[config.mk]
export PLATFORM = ihp-sg13g2
export DESIGN_NAME = operand_read_flat
export DESIGN_NICKNAME = d
export VERILOG_FILES = /design/src/rtl/operand_read_if.sv /design/src/rtl/operand_read.sv /design/src/flat_wrapper.sv
export SDC_FILE = /design/constraint.sdc
export NUM_CORES = 1
export LEC_CHECK = 0
export BUFFER_PORTS_ARGS = -buffer_cell sg13g2_buf_2
export CORE_MARGIN = 24
export CORE_UTILIZATION = 45
export CTS_BUF_LIST = sg13g2_buf_16
export DETAILED_ROUTE_END_ITERATION = 6
export MAX_ROUTING_LAYER = Metal4
export PLACE_DENSITY = 0.79
export SLEW_MARGIN = 25
export SYNTH_ARGS = -nofsm -noshare
export SYNTH_HDL_FRONTEND = slang
export SYNTH_SLANG_ARGS = --single-unit
[constraint.sdc]
create_clock -name clk -period 5 [get_ports clk]
set_input_delay 0.25 -clock clk [delete_from_list [all_inputs] [get_ports clk]]
set_output_delay 0.25 -clock clk [all_outputs]
set_load 0.02 [all_outputs]
[src/rtl/operand_read_if.sv]
// Bundled ports of the operand_read stage: upstream instruction channel, register file
// read port, write-back broadcast and downstream operand channel.
// master: environment side (upstream, register file, write-back, downstream).
// slave:  the operand_read stage.
interface operand_read_if #(
  parameter int unsigned ADDR_WIDTH    = 5,
  parameter int unsigned DATA_WIDTH    = 32,
  parameter int unsigned PAYLOAD_WIDTH = 32
);
  logic                     in_valid;
  logic                     in_ready;
  logic [ADDR_WIDTH-1:0]    in_rs1;
  logic [ADDR_WIDTH-1:0]    in_rs2;
  logic [ADDR_WIDTH-1:0]    in_rd;
  logic                     in_wen;
  logic [PAYLOAD_WIDTH-1:0] in_payload;

  logic [ADDR_WIDTH-1:0]    rf_raddr1;
  logic [ADDR_WIDTH-1:0]    rf_raddr2;
  logic [DATA_WIDTH-1:0]    rf_rdata1;
  logic [DATA_WIDTH-1:0]    rf_rdata2;

  logic                     wb_valid;
  logic [ADDR_WIDTH-1:0]    wb_addr;
  logic [DATA_WIDTH-1:0]    wb_data;

  logic                     out_valid;
  logic                     out_ready;
  logic [DATA_WIDTH-1:0]    out_rs1_data;
  logic [DATA_WIDTH-1:0]    out_rs2_data;
  logic [ADDR_WIDTH-1:0]    out_rd;
  logic                     out_wen;
  logic [PAYLOAD_WIDTH-1:0] out_payload;

  modport master (
    output in_valid, in_rs1, in_rs2, in_rd, in_wen, in_payload,
    input  in_ready,
    input  rf_raddr1, rf_raddr2,
    output rf_rdata1, rf_rdata2,
    output wb_valid, wb_addr, wb_data,
    input  out_valid, out_rs1_data, out_rs2_data, out_rd, out_wen, out_payload,
    output out_ready
  );

  modport slave (
    input  in_valid, in_rs1, in_rs2, in_rd, in_wen, in_payload,
    output in_ready,
    output rf_raddr1, rf_raddr2,
    input  rf_rdata1, rf_rdata2,
    input  wb_valid, wb_addr, wb_data,
    output out_valid, out_rs1_data, out_rs2_data, out_rd, out_wen, out_payload,
    input  out_ready
  );
endinterface

[src/rtl/operand_read.sv]
// Issue-side operand fetch stage. Holds one decoded instruction, drives the register
// file read addresses, merges registered read data with a one-cycle write-back bypass
// and stalls the instruction while any of its sources has an in-flight producer.
// Optional: define OPERAND_READ_STALL_CNT_EN to add the 32-bit stall_cnt output.
module operand_read #(
  parameter int unsigned ADDR_WIDTH    = 5,
  parameter int unsigned DATA_WIDTH    = 32,
  parameter int unsigned PAYLOAD_WIDTH = 32
) (
  input  logic        clk,
  input  logic        rst,
`ifdef OPERAND_READ_STALL_CNT_EN
  output logic [31:0] stall_cnt,
`endif
  operand_read_if.slave bus
);

  localparam int unsigned NumRegs = 1 << ADDR_WIDTH;

  logic                     occ_q, occ_d;
  logic [ADDR_WIDTH-1:0]    rs1_q, rs1_d;
  logic [ADDR_WIDTH-1:0]    rs2_q, rs2_d;
  logic [ADDR_WIDTH-1:0]    rd_q, rd_d;
  logic                     wen_q, wen_d;
  logic [PAYLOAD_WIDTH-1:0] payload_q, payload_d;

  logic [NumRegs-1:0]       pend_q, pend_d;

  logic                     byp_valid_q;
  logic [ADDR_WIDTH-1:0]    byp_addr_q;
  logic [DATA_WIDTH-1:0]    byp_data_q;

  logic                     hazard;
  logic                     in_fire;
  logic                     out_fire;

  assign hazard        = ((rs1_q != '0) && pend_q[rs1_q]) || ((rs2_q != '0) && pend_q[rs2_q]);
  assign bus.out_valid = occ_q & ~hazard;
  assign out_fire      = bus.out_valid & bus.out_ready;
  assign bus.in_ready  = ~occ_q | out_fire;
  assign in_fire       = bus.in_valid & bus.in_ready;

  // A new instruction reads its own sources; otherwise keep re-reading the held ones
  // so rf_rdata tracks any write-back that lands while we stall.
  assign bus.rf_raddr1 = in_fire ? bus.in_rs1 : rs1_q;
  assign bus.rf_raddr2 = in_fire ? bus.in_rs2 : rs2_q;

  assign bus.out_rd      = rd_q;
  assign bus.out_wen     = wen_q;
  assign bus.out_payload = payload_q;

  // Holding entry next state: load on accept, free on issue without replacement.
  always_comb begin
    occ_d     = occ_q;
    rs1_d     = rs1_q;
    rs2_d     = rs2_q;
    rd_d      = rd_q;
    wen_d     = wen_q;
    payload_d = payload_q;
    if (in_fire) begin
      occ_d     = 1'b1;
      rs1_d     = bus.in_rs1;
      rs2_d     = bus.in_rs2;
      rd_d      = bus.in_rd;
      wen_d     = bus.in_wen;
      payload_d = bus.in_payload;
    end else if (out_fire) begin
      occ_d = 1'b0;
    end
  end

  // Pending scoreboard: write-back clears, issue of a new producer sets (set wins).
  always_comb begin
    pend_d = pend_q;
    if (bus.wb_valid && (bus.wb_addr != '0)) begin
      pend_d[bus.wb_addr] = 1'b0;
    end
    if (out_fire && wen_q && (rd_q != '0)) begin
      pend_d[rd_q] = 1'b1;
    end
    pend_d[0] = 1'b0;
  end

  // Operand select: r0 is zero, last cycle's write-back beats the stale RAM read.
  always_comb begin
    bus.out_rs1_data = bus.rf_rdata1;
    bus.out_rs2_data = bus.rf_rdata2;
    if (rs1_q == '0) begin
      bus.out_rs1_data = '0;
    end else if (byp_valid_q && (byp_addr_q == rs1_q)) begin
      bus.out_rs1_data = byp_data_q;
    end
    if (rs2_q == '0) begin
      bus.out_rs2_data = '0;
    end else if (byp_valid_q && (byp_addr_q == rs2_q)) begin
      bus.out_rs2_data = byp_data_q;
    end
  end

  // Holding entry register.
  always_ff @(posedge clk or posedge rst) begin
    if (rst) begin
      occ_q     <= 1'b0;
      rs1_q     <= '0;
      rs2_q     <= '0;
      rd_q      <= '0;
      wen_q     <= 1'b0;
      payload_q <= '0;
    end else begin
      occ_q     <= occ_d;
      rs1_q     <= rs1_d;
      rs2_q     <= rs2_d;
      rd_q      <= rd_d;
      wen_q     <= wen_d;
      payload_q <= payload_d;
    end
  end

  // Pending bitvector register.
  always_ff @(posedge clk or posedge rst) begin
    if (rst) begin
      pend_q <= '0;
    end else begin
      pend_q <= pend_d;
    end
  end

  // Bypass register: capture the write-back every cycle.
  always_ff @(posedge clk or posedge rst) begin
    if (rst) begin
      byp_valid_q <= 1'b0;
      byp_addr_q  <= '0;
      byp_data_q  <= '0;
    end else begin
      byp_valid_q <= bus.wb_valid;
      byp_addr_q  <= bus.wb_addr;
      byp_data_q  <= bus.wb_data;
    end
  end

`ifdef OPERAND_READ_STALL_CNT_EN
  logic [31:0] stall_cnt_q;

  // Count cycles spent holding an instruction blocked on a pending source; wraps.
  always_ff @(posedge clk or posedge rst) begin
    if (rst) begin
      stall_cnt_q <= '0;
    end else if (occ_q && hazard) begin
      stall_cnt_q <= stall_cnt_q + 32'd1;
    end
  end

  assign stall_cnt = stall_cnt_q;
`endif

endmodule

[src/flat_wrapper.sv]
// flat-port wrapper written by rule: the top's interface ports become plain ports
module operand_read_flat 
#(
  parameter int unsigned ADDR_WIDTH    = 5,
  parameter int unsigned DATA_WIDTH    = 32,
  parameter int unsigned PAYLOAD_WIDTH = 32
)
  (clk, rst, bus_in_valid, bus_in_rs1, bus_in_rs2, bus_in_rd, bus_in_wen, bus_in_payload, bus_in_ready, bus_rf_raddr1, bus_rf_raddr2, bus_rf_rdata1, bus_rf_rdata2, bus_wb_valid, bus_wb_addr, bus_wb_data, bus_out_valid, bus_out_rs1_data, bus_out_rs2_data, bus_out_rd, bus_out_wen, bus_out_payload, bus_out_ready);
  operand_read_if #(.ADDR_WIDTH(ADDR_WIDTH), .DATA_WIDTH(DATA_WIDTH), .PAYLOAD_WIDTH(PAYLOAD_WIDTH)) bus_i ();
  input  logic clk;
  input  logic rst;
  input wire logic [$bits(bus_i.in_valid)-1:0] bus_in_valid;
  input wire logic [$bits(bus_i.in_rs1)-1:0] bus_in_rs1;
  input wire logic [$bits(bus_i.in_rs2)-1:0] bus_in_rs2;
  input wire logic [$bits(bus_i.in_rd)-1:0] bus_in_rd;
  input wire logic [$bits(bus_i.in_wen)-1:0] bus_in_wen;
  input wire logic [$bits(bus_i.in_payload)-1:0] bus_in_payload;
  output wire logic [$bits(bus_i.in_ready)-1:0] bus_in_ready;
  output wire logic [$bits(bus_i.rf_raddr1)-1:0] bus_rf_raddr1;
  output wire logic [$bits(bus_i.rf_raddr2)-1:0] bus_rf_raddr2;
  input wire logic [$bits(bus_i.rf_rdata1)-1:0] bus_rf_rdata1;
  input wire logic [$bits(bus_i.rf_rdata2)-1:0] bus_rf_rdata2;
  input wire logic [$bits(bus_i.wb_valid)-1:0] bus_wb_valid;
  input wire logic [$bits(bus_i.wb_addr)-1:0] bus_wb_addr;
  input wire logic [$bits(bus_i.wb_data)-1:0] bus_wb_data;
  output wire logic [$bits(bus_i.out_valid)-1:0] bus_out_valid;
  output wire logic [$bits(bus_i.out_rs1_data)-1:0] bus_out_rs1_data;
  output wire logic [$bits(bus_i.out_rs2_data)-1:0] bus_out_rs2_data;
  output wire logic [$bits(bus_i.out_rd)-1:0] bus_out_rd;
  output wire logic [$bits(bus_i.out_wen)-1:0] bus_out_wen;
  output wire logic [$bits(bus_i.out_payload)-1:0] bus_out_payload;
  input wire logic [$bits(bus_i.out_ready)-1:0] bus_out_ready;
  assign bus_i.in_valid = bus_in_valid;
  assign bus_i.in_rs1 = bus_in_rs1;
  assign bus_i.in_rs2 = bus_in_rs2;
  assign bus_i.in_rd = bus_in_rd;
  assign bus_i.in_wen = bus_in_wen;
  assign bus_i.in_payload = bus_in_payload;
  assign bus_in_ready = bus_i.in_ready;
  assign bus_rf_raddr1 = bus_i.rf_raddr1;
  assign bus_rf_raddr2 = bus_i.rf_raddr2;
  assign bus_i.rf_rdata1 = bus_rf_rdata1;
  assign bus_i.rf_rdata2 = bus_rf_rdata2;
  assign bus_i.wb_valid = bus_wb_valid;
  assign bus_i.wb_addr = bus_wb_addr;
  assign bus_i.wb_data = bus_wb_data;
  assign bus_out_valid = bus_i.out_valid;
  assign bus_out_rs1_data = bus_i.out_rs1_data;
  assign bus_out_rs2_data = bus_i.out_rs2_data;
  assign bus_out_rd = bus_i.out_rd;
  assign bus_out_wen = bus_i.out_wen;
  assign bus_out_payload = bus_i.out_payload;
  assign bus_i.out_ready = bus_out_ready;
  operand_read #(.ADDR_WIDTH(ADDR_WIDTH), .DATA_WIDTH(DATA_WIDTH), .PAYLOAD_WIDTH(PAYLOAD_WIDTH)) u_core (.clk(clk), .rst(rst), .bus(bus_i));
endmodule
# Word level (Yosys, flattened, before mapping)
# Cells that the tools add are included.
# word_totals
regBits	118
output_inout_bits	114
elab_cells	62
input_bits	154
# classes
bitwise	9
magnitude_cmp	6
n_mux	18
reduce_logical	17
eq_ne	2
# ops
operator	n
$mux W32	6
$and A32 B32 Y32	1
$not A32 Y32	1
$or A32 B32 Y32	1
$lt A5 B6 Y1 const B	4
$reduce_bool A5 Y1	4
$bmux W1 S5	2
$demux W1 S5	2
$eq A5 B5 Y1	2
$ge A5 B1 Y1 const B	2
$logic_not A5 Y1	2
$mux W5	2
$logic_and A1 B1 Y1	9
$mux W1	6
$and A1 B1 Y1	3
$not A1 Y1	2
$reduce_bool A2 Y1	1
$logic_or A1 B1 Y1	1
$or A1 B1 Y1	1

# Depth between registers and ports, before layout
# Gate-level depths: netlist of the first run.
# logic_depth
ltp_word	10
mapped_depth	12
mapped_depth_nobuf	7

# Least setup slack after synthesis of the first run
# Ideal clock, no wire load.
# synth_path
path_type	reg2out
start	register u_core.rs1_q[1]
end	output port bus_rf_raddr1[0]
t_arrival_ns	1.433
stages_incl_launch_ff	12
n_path_buf	4
setup_slack_ns	3.317
t_required_ns	4.750
path_cell_list	dfrbpq_1 buf_8 mux4_1 mux2_1 a22oi_1 nand3_1 nor2_1 a22oi_1 buf_4 buf_8 buf_16 mux2_1
# synth_via
elab_chain_cells	10
word_cells_on_any_way	11
cone_classes	mux: 3; bitwise: 5; reduce/logical: 3
# synth_lines
item	line	source
start, declared	operand_read.sv:21	logic [ADDR_WIDTH-1:0] rs1_q, rs1_d;
start signal, assigned	operand_read.sv:111	rs1_q <= rs1_d;
$bmux W1 S5	operand_read.sv:37	assign hazard = ((rs1_q != '0) && pend_q[rs1_q]) || ((rs2_q != '0) && pend_q[rs2_q]);
$mux W1 (implied by the code)	operand_read.sv:37	
$logic_and A1 B1 Y1 (*)	operand_read.sv:37	
$logic_or A1 B1 Y1 (*)	operand_read.sv:37	
$not A1 Y1 (*)	operand_read.sv:38	assign bus.out_valid = occ_q & ~hazard;
$and A1 B1 Y1 (*)	operand_read.sv:38	
$and A1 B1 Y1 (*)	operand_read.sv:39	assign out_fire = bus.out_valid & bus.out_ready;
$or A1 B1 Y1 (*)	operand_read.sv:40	assign bus.in_ready = ~occ_q | out_fire;
$and A1 B1 Y1 (*)	operand_read.sv:41	assign in_fire = bus.in_valid & bus.in_ready;
$mux W5 (*)	operand_read.sv:45	assign bus.rf_raddr1 = in_fire ? bus.in_rs1 : rs1_q;
end, declared	flat_wrapper.sv:19	output wire logic [$bits(bus_i.rf_raddr1)-1:0] bus_rf_raddr1;
# Mark *: on every way between the ends. The rest lies on a longest branch, timed or not. The select of a mux whose other input is x is not followed.

# Worst setup path in the final report of the first run
# layout_path
start	register u_core.rs2_q[0]
end	output port bus_rf_raddr2[3]
# layout_via
elab_chain_cells	10
word_cells_on_any_way	11
cone_classes	mux: 3; bitwise: 5; reduce/logical: 3
# layout_lines
item	line	source
start, declared	operand_read.sv:22	logic [ADDR_WIDTH-1:0] rs2_q, rs2_d;
start signal, assigned	operand_read.sv:112	rs2_q <= rs2_d;
$bmux W1 S5	operand_read.sv:37	
$mux W1 (implied by the code)	operand_read.sv:37	
$logic_and A1 B1 Y1 (*)	operand_read.sv:37	
$logic_or A1 B1 Y1 (*)	operand_read.sv:37	
$not A1 Y1 (*)	operand_read.sv:38	
$and A1 B1 Y1 (*)	operand_read.sv:38	
$and A1 B1 Y1 (*)	operand_read.sv:39	
$or A1 B1 Y1 (*)	operand_read.sv:40	
$and A1 B1 Y1 (*)	operand_read.sv:41	
$mux W5 (*)	operand_read.sv:46	assign bus.rf_raddr2 = in_fire ? bus.in_rs2 : rs2_q;
end, declared	flat_wrapper.sv:20	output wire logic [$bits(bus_i.rf_raddr2)-1:0] bus_rf_raddr2;
# Marked as above.

==> results by group, run 1 <==
Critical path
  – Worst EP arrival: 2490 ps
  – Critical path, cell by cell: buf_1, mux4_1, nor3_1, or3_2, nand4_1, nand2_1, a22oi_1, buf_1, buf_1, mux2_1, buf_2
  – Worst Path Max Fanout: 8
  – Setup Crit Path Kind: flop to primary output
  – Largest stage delay, worst path: 320 ps
  – Critical path data required time: 4750 ps
  – R2r startpoint: u_core.rs2_q[0]$_DFF_PP0_
  – Worst path slowest cell: buf_1
  – CP most frequent cell: buf_1
  – Crit. End Element: primary output
  – Critical path launch point: u_core.rs2_q[0]$_DFF_PP0_
  – Critical path startpoint category: flop

Logic synthesis
  – Cell with the most instances after synthesis: dfrbpq_1
  – Post-synthesis mux area share: 0.135
  – Yosys top cell by area: dfrbpq_1
  – Synthesized flop and latch total: roughly 120
  – Largest family of logic cells by synthesized area: simple AND/OR/NAND/NOR gates
  – Netlist area before placement: 0.0110 mm^2
  – Cell count after synthesis: 579
  – Top_reg_cell synth: dfrbpq_1
  – Post-Synthesis Net Count: between 700 and 800
  – Yosys Warn Count: 1
  – Post-synth top area share: 0.524
  – Post-synth cell types: 33
  – Sequential element share of the synthesized area: 0.524
  – Simple-Gate Fraction of Synth Area: 0.154
  – Syn Area/Cell: 19.1 um^2
  – Most frequent cells after synthesis: dfrbpq_1, nand2_1, nand2b_1
  – Synth area leaders: dfrbpq_1, mux2_1, nand2b_1, a21oi_1, o21ai_1
  – Area share of xor/xnor cells in the synthesized design: 0.0132
  – Compound-gate portion of the synthesized area: 0.111

GRT
  – First-pass GRT wire length: 44300 um
  – Initial antenna violation count: 0
  – Total gr overflow: 0
  – Number of global-route vias before repair: 5655
  – Total GRT Usage: 0.132
  – Largest net degree at the start of global routing: 17

Routing
  – Routed WL per cell: 33.5 um
  – Antenna viol nets, final: 0
  – Residual DRC: 0
  – Post-Route WL: 30800 um
  – Drt via density: 6.05
  – First-pass iteration count of the detailed router: 4
  – Starting DRT DRC Count: 301
  – Via count: 5556

Cells and area
  – Multi-input logic area: 0.00457 mm^2
  – Area delta synth->final: 40.6%
  – Core Util, Final: 0.656
  – # diodes: 0
  – Fill count: 1082
  – Reg area: 0.00578 mm^2
  – Final #Nets: 1065
  – Fraction of layout cells with a size suffix above 1: 0.348

Clocking
  – Postcts setup bufs: 0
  – CTS Buffer Depth: 3
  – Worst-path clk slew: about 20 ps
  – Htree depth: 5
  – Post-CTS sizing: 0
  – Num CTS Buffers: roughly 50
  – Clock latency on the worst-skew pair: 290 ps
  – CTS tree: done
  – Clock sink count: 118
  – Root Buffer: buf_16
  – Hold Buf Count CTS: 0

Timing
  – RSZ-0062 raised after global routing: false
  – Final period util: 0.548
  – # setup viols final: 0
  – Fmax: between 0.3 and 0.4 GHz
  – Headroom to the max-slew limit: 0.781
  – Max-fanout violation count: 1
  – Minimum clock period: 2740 ps
  – Worst Tran Pin Value: approximately 550 ps
  – Fin Setup TNS: 0 ps
  – PnR worst setup slack: approximately 2300 ps
  – Final hold vios: 0
  – Worst Skew: 12.6 ps
  – Max-slew violation count: 0

Status
  – Status: finished, violations left
  – Failing checks: max-fanout violations

Floorplanning
  – Std cell rows: 40
  – Core box area: 0.0237 mm^2
  – Die W: 205 um
  – Top Ports: about 270
  – Die Y: 205 um
  – Die area: between 0.04 and 0.05 mm^2
  – Starting Density: 0.466
  – Tap cell count: 0

Placed design
  – GPL Wtd Cong: about 0.82
  – Worst slack, placed: 2430 ps
  – Dpl hpwl: 24200 um
  – Port bufs: 267

Hold path
  – Hold WC Path Type: input port to flop
  – Hold path startpoint: bus_wb_data[10]

Pwr
  – PD cells: about 330 mW/mm^2
  – Pleak: 660 nW
  – Peak VDD IR: 3.58 mV

Job
  – Max-Cap Viols: 0
==> logic make-up after synthesis <==
| kind of cell | Yosys count |
|---|---|
| buffers and inverters | 52 |
| AO/OA/AOI/OAI | 133 |
| AND/OR/NAND/NOR | 198 |
| flip-flops | 118 |
| XOR/XNOR | 10 |
| multiplexers | 68 |
==> flip-flops by register name (all words and copies together) (netlist names) <==
| name | flops |
|---|---|
| u_core.byp_valid_q | 1 |
| u_core.bus.out_rd | 5 |
| u_core.occ_q | 1 |
| u_core.byp_data_q | 32 |
| u_core.bus.out_payload | 32 |
| u_core.pend_q | 31 |
| u_core.byp_addr_q | 5 |
| u_core.rs1_q | 5 |
| u_core.bus.out_wen | 1 |
| u_core.rs2_q | 5 |
==> per-layer routing <==
layer,GRT usage,vias up,wire length [um]
Metal1,-,2793,-
Metal2,0.232,2593,15600
Metal3,0.156,170,14200
Metal4,0.000315,0,1060
Metal5,-,-,0
==> layout by cell type (no fill, tap or decap) <==
cell type / n
buf_1: 61
nand2b_1: 72
nand3_1: 6
nand3b_1: 2
dfrbpq_1: 118
a22oi_1: 2
nand4_1: 10
mux2_1: 54
a21oi_1: 64
nor3_1: 1
nor2_1: 6
nor4_1: 4
or2_1: 2
buf_2: 267
buf_16: 49
or3_2: 1
mux2_2: 1
a21oi_2: 1
a21o_1: 1
and2_1: 2
xor2_1: 8
and3_1: 2
xnor2_1: 2
mux4_1: 13
nor2b_1: 11
or3_1: 1
nand2_1: 77
o21ai_1: 63
inv_1: 15
a221oi_1: 2
or4_2: 1
==> area by class of cell <==
type	count	share of cell area
multi-input cells	409	0.295
flip-flops and latches	118	0.372
inverters	5	0.00175
repair buffers	328	0.185
clock inverters	10	0.00351
clock buffers	49	0.143
==> metrics by stage <==
stage | area (um^2) | instances | hold WS (ps) | total power [mW]
after floorplan | 11000 | 579 | 279 | 2.89
after global placement | 13200 | 860 | 297 | 3.23
after detailed placement | 13200 | 860 | 301 | 3.26
after CTS | 15500 | 919 | 38.8 | 5.17
after global routing | 15500 | 919 | 31.9 | 5.34
final | 15500 | 919 | 56.2 | 5.16
==> path summary, 6_finish.rpt <==
kind	end	slack [ps]	cells after the start
setup / recovery	bus_rf_raddr2[3]	2260	11
hold / removal	u_core.byp_data_q[10]$_DFF_PP0_	60	1
setup reg to reg	u_core.bus.out_payload[29]$_DFFE_PP0P_	2340	12
hold reg to reg	u_core.pend_q[10]$_DFF_PP0_	310	2
max in group asynchronous	u_core.bus.out_payload[26]$_DFFE_PP0P_	3480	7
min in group asynchronous	u_core.bus.out_payload[8]$_DFFE_PP0P_	340	2
==> power breakdown <==
part,internal [mW],switching (mW),total [mW]
sequential,1.70,0.182,1.88
combinational,0.689,0.703,1.39
clock,1.42,0.460,1.88
total,3.81,1.34,5.16
==> critical path: cells and delay by family, from the launching register on <==
family,cells,cell delay (ps)
mux,2,500
simple gates,4,460
flops,1,260
compound gates,1,150
buf+inv,4,820
No activity file was read; power rests on OpenSTA's default activity.
==> run 2: changes to the inputs <==
- ABC_AREA: not set -> 1
- PLACE_DENSITY: 0.79 -> 0.81
- clock period: 5 -> 2.5 ns (I/O delays scaled with it)
==> results by group, run 2 <==
Status
  – Status: finished, violations left
  – Failing checks: max-fanout violations

Cells and area
  – Area delta synth->final: 45.6%
  – Commonest non-fill, non-tap cell in the layout: buf_2
  – Fill count: 1181 (+9.1%)
  – # diodes: 0 (unchanged)
  – Fraction of layout cells with a size suffix above 1: 0.275 (-0.0731)
  – Post-route cell area: 0.0171 mm^2 (+10%)
  – Multi-input logic area: 0.00469 mm^2 (+2.7%)
  – Final #Nets: 1371 (+29%)
  – Reg area: 0.00578 mm^2 (unchanged)
  – Commonest cells after routing, fill and taps aside: buf_2, nand2_1, dfrbpq_1

Floorplanning
  – Die W: 209 um (+2.4%)
  – Tap cell count: 0 (unchanged)
  – Starting Density: 0.458 (-0.00815)
  – Die Y: 209 um (+2.4%)
  – Top Ports: 268 (unchanged)
  – Die area: 0.0439 mm^2 (+4.8%)
  – Std cell rows: 42 (+5.0%)
  – Core box area: 0.0256 mm^2 (+8.2%)

Pwr
  – PD cells: 608 mW/mm^2 (+83%)
  – Switch share: 0.307 (+0.0465)
  – Pleak: 701 nW (+6.2%)
  – Logic gate share of total power: 0.284 (+0.014)
  – Clk pwr share: 0.364 (about the same)
  – Switching Power: 3.20 mW (+140%)
  – Cell internal pwr: 7.20 mW (+89%)
  – Sequential Power Share: 0.353 (-0.012)
  – Total power: 10.4 mW (+100%)
  – Peak VDD IR: 13.3 mV (+270%)

Timing
  – Max-fanout violation count: 1 (unchanged)
  – Fmax: 0.445 GHz
  – Final hold slack: 21.3 ps (-34.9 ps)
  – Max-slew violation count: 0 (unchanged)
  – Final hold vios: 0 (unchanged)
  – RSZ-0062 raised after global routing: false
  – Fin Setup TNS: 0 ps (unchanged)
  – Worst Tran Pin Value: 470 ps (-79.3 ps)
  – Minimum clock period: 2250 ps
  – # setup viols final: 0 (unchanged)
  – Headroom to the max-slew limit: 0.813 (+0.0316)
  – Final period util: 0.899
  – Worst Skew: 7.93 ps (-4.63 ps)

Logic synthesis
  – Yosys Warn Count: 1 (unchanged)
  – Top_reg_cell synth: dfrbpq_1
  – Post-Synthesis Net Count: 980 (+34%)
  – Most frequent cells after synthesis: nand2_1, dfrbpq_1, o21ai_1
  – Post-synth top area share: 0.493 (-0.0312)
  – Synthesized flop and latch total: 118 (unchanged)
  – Sequential element share of the synthesized area: 0.493 (-0.0312)
  – Cell count after synthesis: 826 (+43%)
  – Cell with the most instances after synthesis: nand2_1
  – Syn Area/Cell: 14.2 um^2 (-25%)
  – Yosys top cell by area: dfrbpq_1
  – Synth area leaders: dfrbpq_1, nand2_1, o21ai_1, nand3_1, a21oi_1
  – Netlist area before placement: 0.0117 mm^2 (+6.3%)
  – Post-synth cell types: 24 (-27%)

Clocking
  – Htree depth: 5 (unchanged)
  – Hold Buf Count CTS: 38 (+38)
  – Post-CTS sizing: 0 (unchanged)
  – CTS tree: done
  – Root Buffer: buf_16
  – Clock sink count: 118 (unchanged)
  – Num CTS Buffers: 49 (unchanged)
  – CTS Buffer Depth: 3 (unchanged)
  – Clock latency on the worst-skew pair: 280 ps (about the same)
  – Worst-path clk slew: 20 ps (about the same)
  – Postcts setup bufs: 0 (unchanged)

Routing
  – Residual DRC: 0 (unchanged)
  – Routed WL per cell: 29.5 um (-12%)
  – Starting DRT DRC Count: 487 (+62%)
  – First-pass iteration count of the detailed router: 4 (unchanged)
  – Antenna viol nets, final: 0 (unchanged)
  – Via count: 7283 (+31%)
  – Drt via density: 5.95 (-1.7%)
  – Post-Route WL: 36100 um (+17%)

GRT
  – First-pass GRT wire length: 53400 um (+20%)
  – Total GRT Usage: 0.147 (+0.0151)
  – Number of global-route vias before repair: 7288 (+29%)
  – Largest net degree at the start of global routing: 17 (unchanged)
  – Initial antenna violation count: 0 (unchanged)
  – Total gr overflow: 0 (unchanged)

Placed design
  – Port bufs: 267 (unchanged)
  – Placed Instance Area: 0.0142 mm^2 (+7.0%)
  – GPL Wtd Cong: 0.815 (-0.17%)
  – Dpl hpwl: 27300 um (+13%)

Critical path
  – Crit. End Element: primary output
  – R2r worst-path depth: 16 (+4)
  – Setup Crit Path Kind: flop to primary output
  – Worst EP arrival: 2120 ps (-370 ps)
  – Critical path startpoint category: flop
  – Worst Path Max Fanout: 8 (unchanged)
  – Critical path data required time: 2380 ps (-2370 ps)

Job
  – Max-Cap Viols: 0 (unchanged)

Hold path
  – WHS Path Cells: 3 (+2)
  – Hold WC Path Type: input port to flop
## run 2: changes by cell type in the layout (fill, tap and decap cells not counted), sizes merged, moves of 13 or more
cell	change
dlygate4sd3	+39
nand4	+23
nand2	+108
inv	+104
mux2	-55
buf	+29
nand2b	-67
a21oi	+17
nand3	+80
o21ai	+41
mux4	-13
## run 2: cell families after synthesis
logic type	after synthesis	share of synthesized area
flops	118	0.493
compound gates	190	0.149
simple gates	350	0.248
buf+inv	165	0.107
xor+xnor	3	0.00371
## run 2: routing by layer
| metal | wire, um | up-vias | track usage |
|---|---|---|---|
| Metal1 | - | 3598 | - |
| Metal2 | 16900 | 3388 | 0.245 |
| Metal3 | 17600 | 297 | 0.180 |
| Metal4 | 1600 | 0 | 0.00583 |
| Metal5 | 0 | - | - |
## run 2: final cells by class
type / count / share of cell area
Inverter: 109 / 0.0362
Timing Repair Buffer: 396 / 0.218
Clock buffer: 49 / 0.130
Multi-Input combinational cell: 543 / 0.275
Sequential cell: 118 / 0.338
Clock inverter: 10 / 0.00318
## run 2: critical path, stage by stage, from the launching register on
cell and delay (ps):
dfrbpq_1 260, buf_1 210, inv_4 80, nand3_1 60
nand2_1 50, nand2_1 40, nand2_1 50, nand2_1 40
nand3_1 140, a21oi_1 100, nand3_1 70, nand2_1 80
buf_1 170, buf_1 180, buf_1 190, buf_2 150
## run 2: path summary, 6_finish.rpt
kind                                                       start                                endpoint  slack (ps)
setup / recovery                       u_core.rs2_q[0]$_DFF_PP0_                            bus_in_ready         250
setup reg to reg                       u_core.rs2_q[0]$_DFF_PP0_  u_core.bus.out_payload[16]$_DFFE_PP0P_         500
hold reg to reg            u_core.bus.out_payload[5]$_DFFE_PP0P_   u_core.bus.out_payload[5]$_DFFE_PP0P_         280
min in group asynchronous                                    rst               u_core.rs1_q[2]$_DFF_PP0_         190
max in group asynchronous                                    rst             u_core.pend_q[15]$_DFF_PP0_        1600
hold / removal                                 bus_in_payload[5]   u_core.bus.out_payload[5]$_DFFE_PP0P_          20
## run 2: power groups by stage
stage | combinational [mW] | clock [mW] | sequential [mW]
after floorplan | 1.82 | 0 | 3.69
after global placement | 2.78 | 0 | 3.66
after detailed placement | 2.84 | 0 | 3.66
after CTS | 2.92 | 3.80 | 3.66
after global routing | 3.21 | 3.90 | 3.71
final | 2.95 | 3.78 | 3.67
## run 2: per-stage QoR
stage / worst slack, ps / utilization / std cells
2_1_floorplan: 145 / - / 826
3_3_place_gp: 630 / 0.554 / 1127
3_5_place_dp: 571 / 0.554 / 1127
4_1_cts: 260 / 0.667 / 1224
5_1_grt: 39.4 / 0.668 / 1225
6_report: 254 / 0.668 / 1225
==> run 3: changes to the inputs <==
- CORE_UTILIZATION: 45 -> 25
- PLACE_DENSITY: 0.81 -> 0.51
==> results by group, run 3 (same netlist as run 2, synthesis figures left out) <==
Status
  – Status: finished, violations left
  – Failing checks: max-fanout violations

Timing
  – Worst Tran Pin Value: 516 ps (+45.7 ps)
  – Fmax: 0.455 GHz (+2.1%)
  – Minimum clock period: 2200 ps (-46.1 ps)
  – Fin Setup TNS: 0 ps (unchanged)
  – # setup viols final: 0 (unchanged)
  – Worst Skew: 4.95 ps (-2.98 ps)
  – RSZ-0062 raised after global routing: false
  – Final hold vios: 0 (unchanged)
  – Max-slew violation count: 0 (unchanged)
  – Final period util: 0.880 (-0.0184)
  – Headroom to the max-slew limit: 0.794 (-0.0182)
  – Final hold slack: 34.5 ps (+13.1 ps)
  – Max-fanout violation count: 1 (unchanged)

Placed design
  – Dpl hpwl: 30700 um (+12%)
  – GPL Wtd Cong: 0.747 (-8.4%)
  – Placed Cells: 1129 (+0.18%)
  – Port bufs: 267 (unchanged)

Cells and area
  – Commonest non-fill, non-tap cell in the layout: buf_2
  – Final #Nets: 1404 (+2.4%)
  – Area delta synth->final: 50.1%
  – Post-Layout Cell Count: 1258 (+2.7%)
  – # diodes: 0 (unchanged)
  – Commonest cells after routing, fill and taps aside: buf_2, nand2_1, dfrbpq_1
  – Fill count: 2904 (+150%)
  – Fraction of layout cells with a size suffix above 1: 0.268 (-0.00722)

Critical path
  – Critical path data required time: 2380 ps (about the same)
  – R2r endpoint: u_core.pend_q[22]$_DFF_PP0_
  – Largest stage delay, worst path: 340 ps (+80 ps)
  – Crit. End Element: primary output
  – Setup slack, reg-to-reg: 550 ps (+50 ps)
  – Critical path startpoint category: flop
  – R2r worst-path depth: 13 (-3)
  – Worst EP arrival: 2080 ps (-40 ps)
  – Worst Path Max Fanout: 8 (unchanged)
  – R2r startpoint: u_core.rs1_q[0]$_DFF_PP0_
  – CP most frequent cell: buf_1
  – Setup Crit Path Kind: flop to primary output
  – Critical path, cell by cell: buf_1, inv_4, a221oi_1, nand4_1, buf_4, buf_1, buf_1, a21oi_1, buf_2
  – Worst Setup EP: bus_out_rs2_data[25]
  – Worst path slowest cell: nand4_1
  – Critical path launch point: u_core.rs2_q[0]$_DFF_PP0_

Pwr
  – Total power: 10.4 mW (about the same)
  – PD cells: 590 mW/mm^2 (-3.0%)
  – Peak VDD IR: 11.5 mV (-13%)
  – Pleak: 1910 nW (+170%)

Clocking
  – Worst-path clk slew: 20 ps (about the same)
  – CTS tree: done
  – Clock latency on the worst-skew pair: 290 ps (about the same)
  – Postcts setup bufs: 0 (unchanged)
  – Num CTS Buffers: 49 (unchanged)
  – Root Buffer: buf_16
  – Clock sink count: 118 (unchanged)
  – CTS Buffer Depth: 3 (unchanged)
  – Htree depth: 5 (unchanged)

Routing
  – Post-Route WL: 37200 um (+3.1%)
  – First-pass iteration count of the detailed router: 4 (unchanged)
  – Metal2 WL: 17900 um (+5.6%)
  – Detail Route Metal4 WL: 573 um (-64%)
  – Residual DRC: 0 (unchanged)
  – Starting DRT DRC Count: 314 (-36%)
  – Routed WL per cell: 29.6 um (+0.44%)
  – Antenna viol nets, final: 0 (unchanged)
  – Via count: 6978 (-4.2%)
  – WL Metal3: 18800 um (+6.9%)
  – Drt via density: 5.55 (-6.7%)

GRT
  – Initial antenna violation count: 0 (unchanged)
  – Total gr overflow: 0 (unchanged)
  – Number of global-route vias before repair: 7380 (+1.3%)
  – First-pass GRT wire length: 53900 um (+0.86%)
  – Largest net degree at the start of global routing: 17 (unchanged)
  – Total GRT Usage: 0.0952 (-0.0516)

Floorplanning
  – Top Ports: 268 (unchanged)
  – Tap cell count: 0 (unchanged)
  – Starting Density: 0.256 (-0.202)
  – Std cell rows: 56 (+33%)
  – Die area: 0.0700 mm^2 (+60%)
  – Die W: 265 um (+26%)
  – Core box area: 0.0458 mm^2 (+79%)
  – Die Y: 265 um (+26%)

Hold path
  – Hold WC Path Type: input port to flop

Job
  – Max-Cap Viols: 0 (unchanged)
==> run 3: changes by cell type in the layout (fill, tap and decap cells not counted), sizes merged <==
cell | before | now
dlygate4sd3 | 39 | 70
buf | 406 | 408
==> run 3: power breakdown <==
group	switching (mW)	internal (mW)	total [mW]
registers	0.345	3.32	3.67
clock network	0.906	2.84	3.75
logic	1.91	1.07	2.98
==> run 3: worst min path at each step <==
stage / slack, ps / start / to / depth (start not counted)
6_report: 30 / bus_in_payload[31] / u_core.bus.out_payload[31]$_DFFE_PP0P_ / 3
5_1_grt: -0.09 / bus_in_payload[12] / u_core.bus.out_payload[12]$_DFFE_PP0P_ / 3
4_1_cts: 0.1 / bus_in_payload[13] / u_core.bus.out_payload[13]$_DFFE_PP0P_ / 3
3_5_place_dp: 220 / bus_wb_data[25] / u_core.byp_data_q[25]$_DFF_PP0_ / 1
3_3_place_gp: 220 / bus_wb_data[18] / u_core.byp_data_q[18]$_DFF_PP0_ / 1
2_1_floorplan: 160 / bus_wb_addr[0] / u_core.byp_addr_q[0]$_DFF_PP0_ / 0
==> run 3: cell type report <==
type / count / area, um^2 / share of cell area
Timing Repair Buffer: 429 / 4250 / 0.241
Clock buffer: 49 / 2220 / 0.126
Clock inverter: 10 / 54.4 / 0.00309
Sequential cell: 118 / 5780 / 0.328
Inverter: 109 / 619 / 0.0351
Multi-Input combinational cell: 543 / 4700 / 0.267
==> run 3: layer usage <==
metal   global-route usage  vias up  part of all wire
Metal2               0.153     3198              0.48
Metal1                   -     3679                 -
Metal4                   0        0             0.015
Metal5                   -        -                 0
Metal3               0.125      101              0.50
==> run 3: through the flow <==
stage	util	setup WS, ps	cell area, um^2
3_3_place_gp	0.310	546	14200
6_report	0.385	300	17600
3_5_place_dp	0.310	510	14200
4_1_cts	0.383	194	17600
2_1_floorplan	-	145	11700
5_1_grt	0.385	59.4	17600
==> run 3: critical path, delay by kind of cell, from the launching register on <==
kind | cells | cell delay (ps)
buf+inv | 6 | 940
simple gates | 1 | 340
compound gates | 2 | 280
flops | 1 | 220
==> run 3: timing repair <==
action,CTS,global route
resized for setup,0,1
hold buffers,66,4
hold endpoints to repair,66,4
setup endpoints to repair,0,2
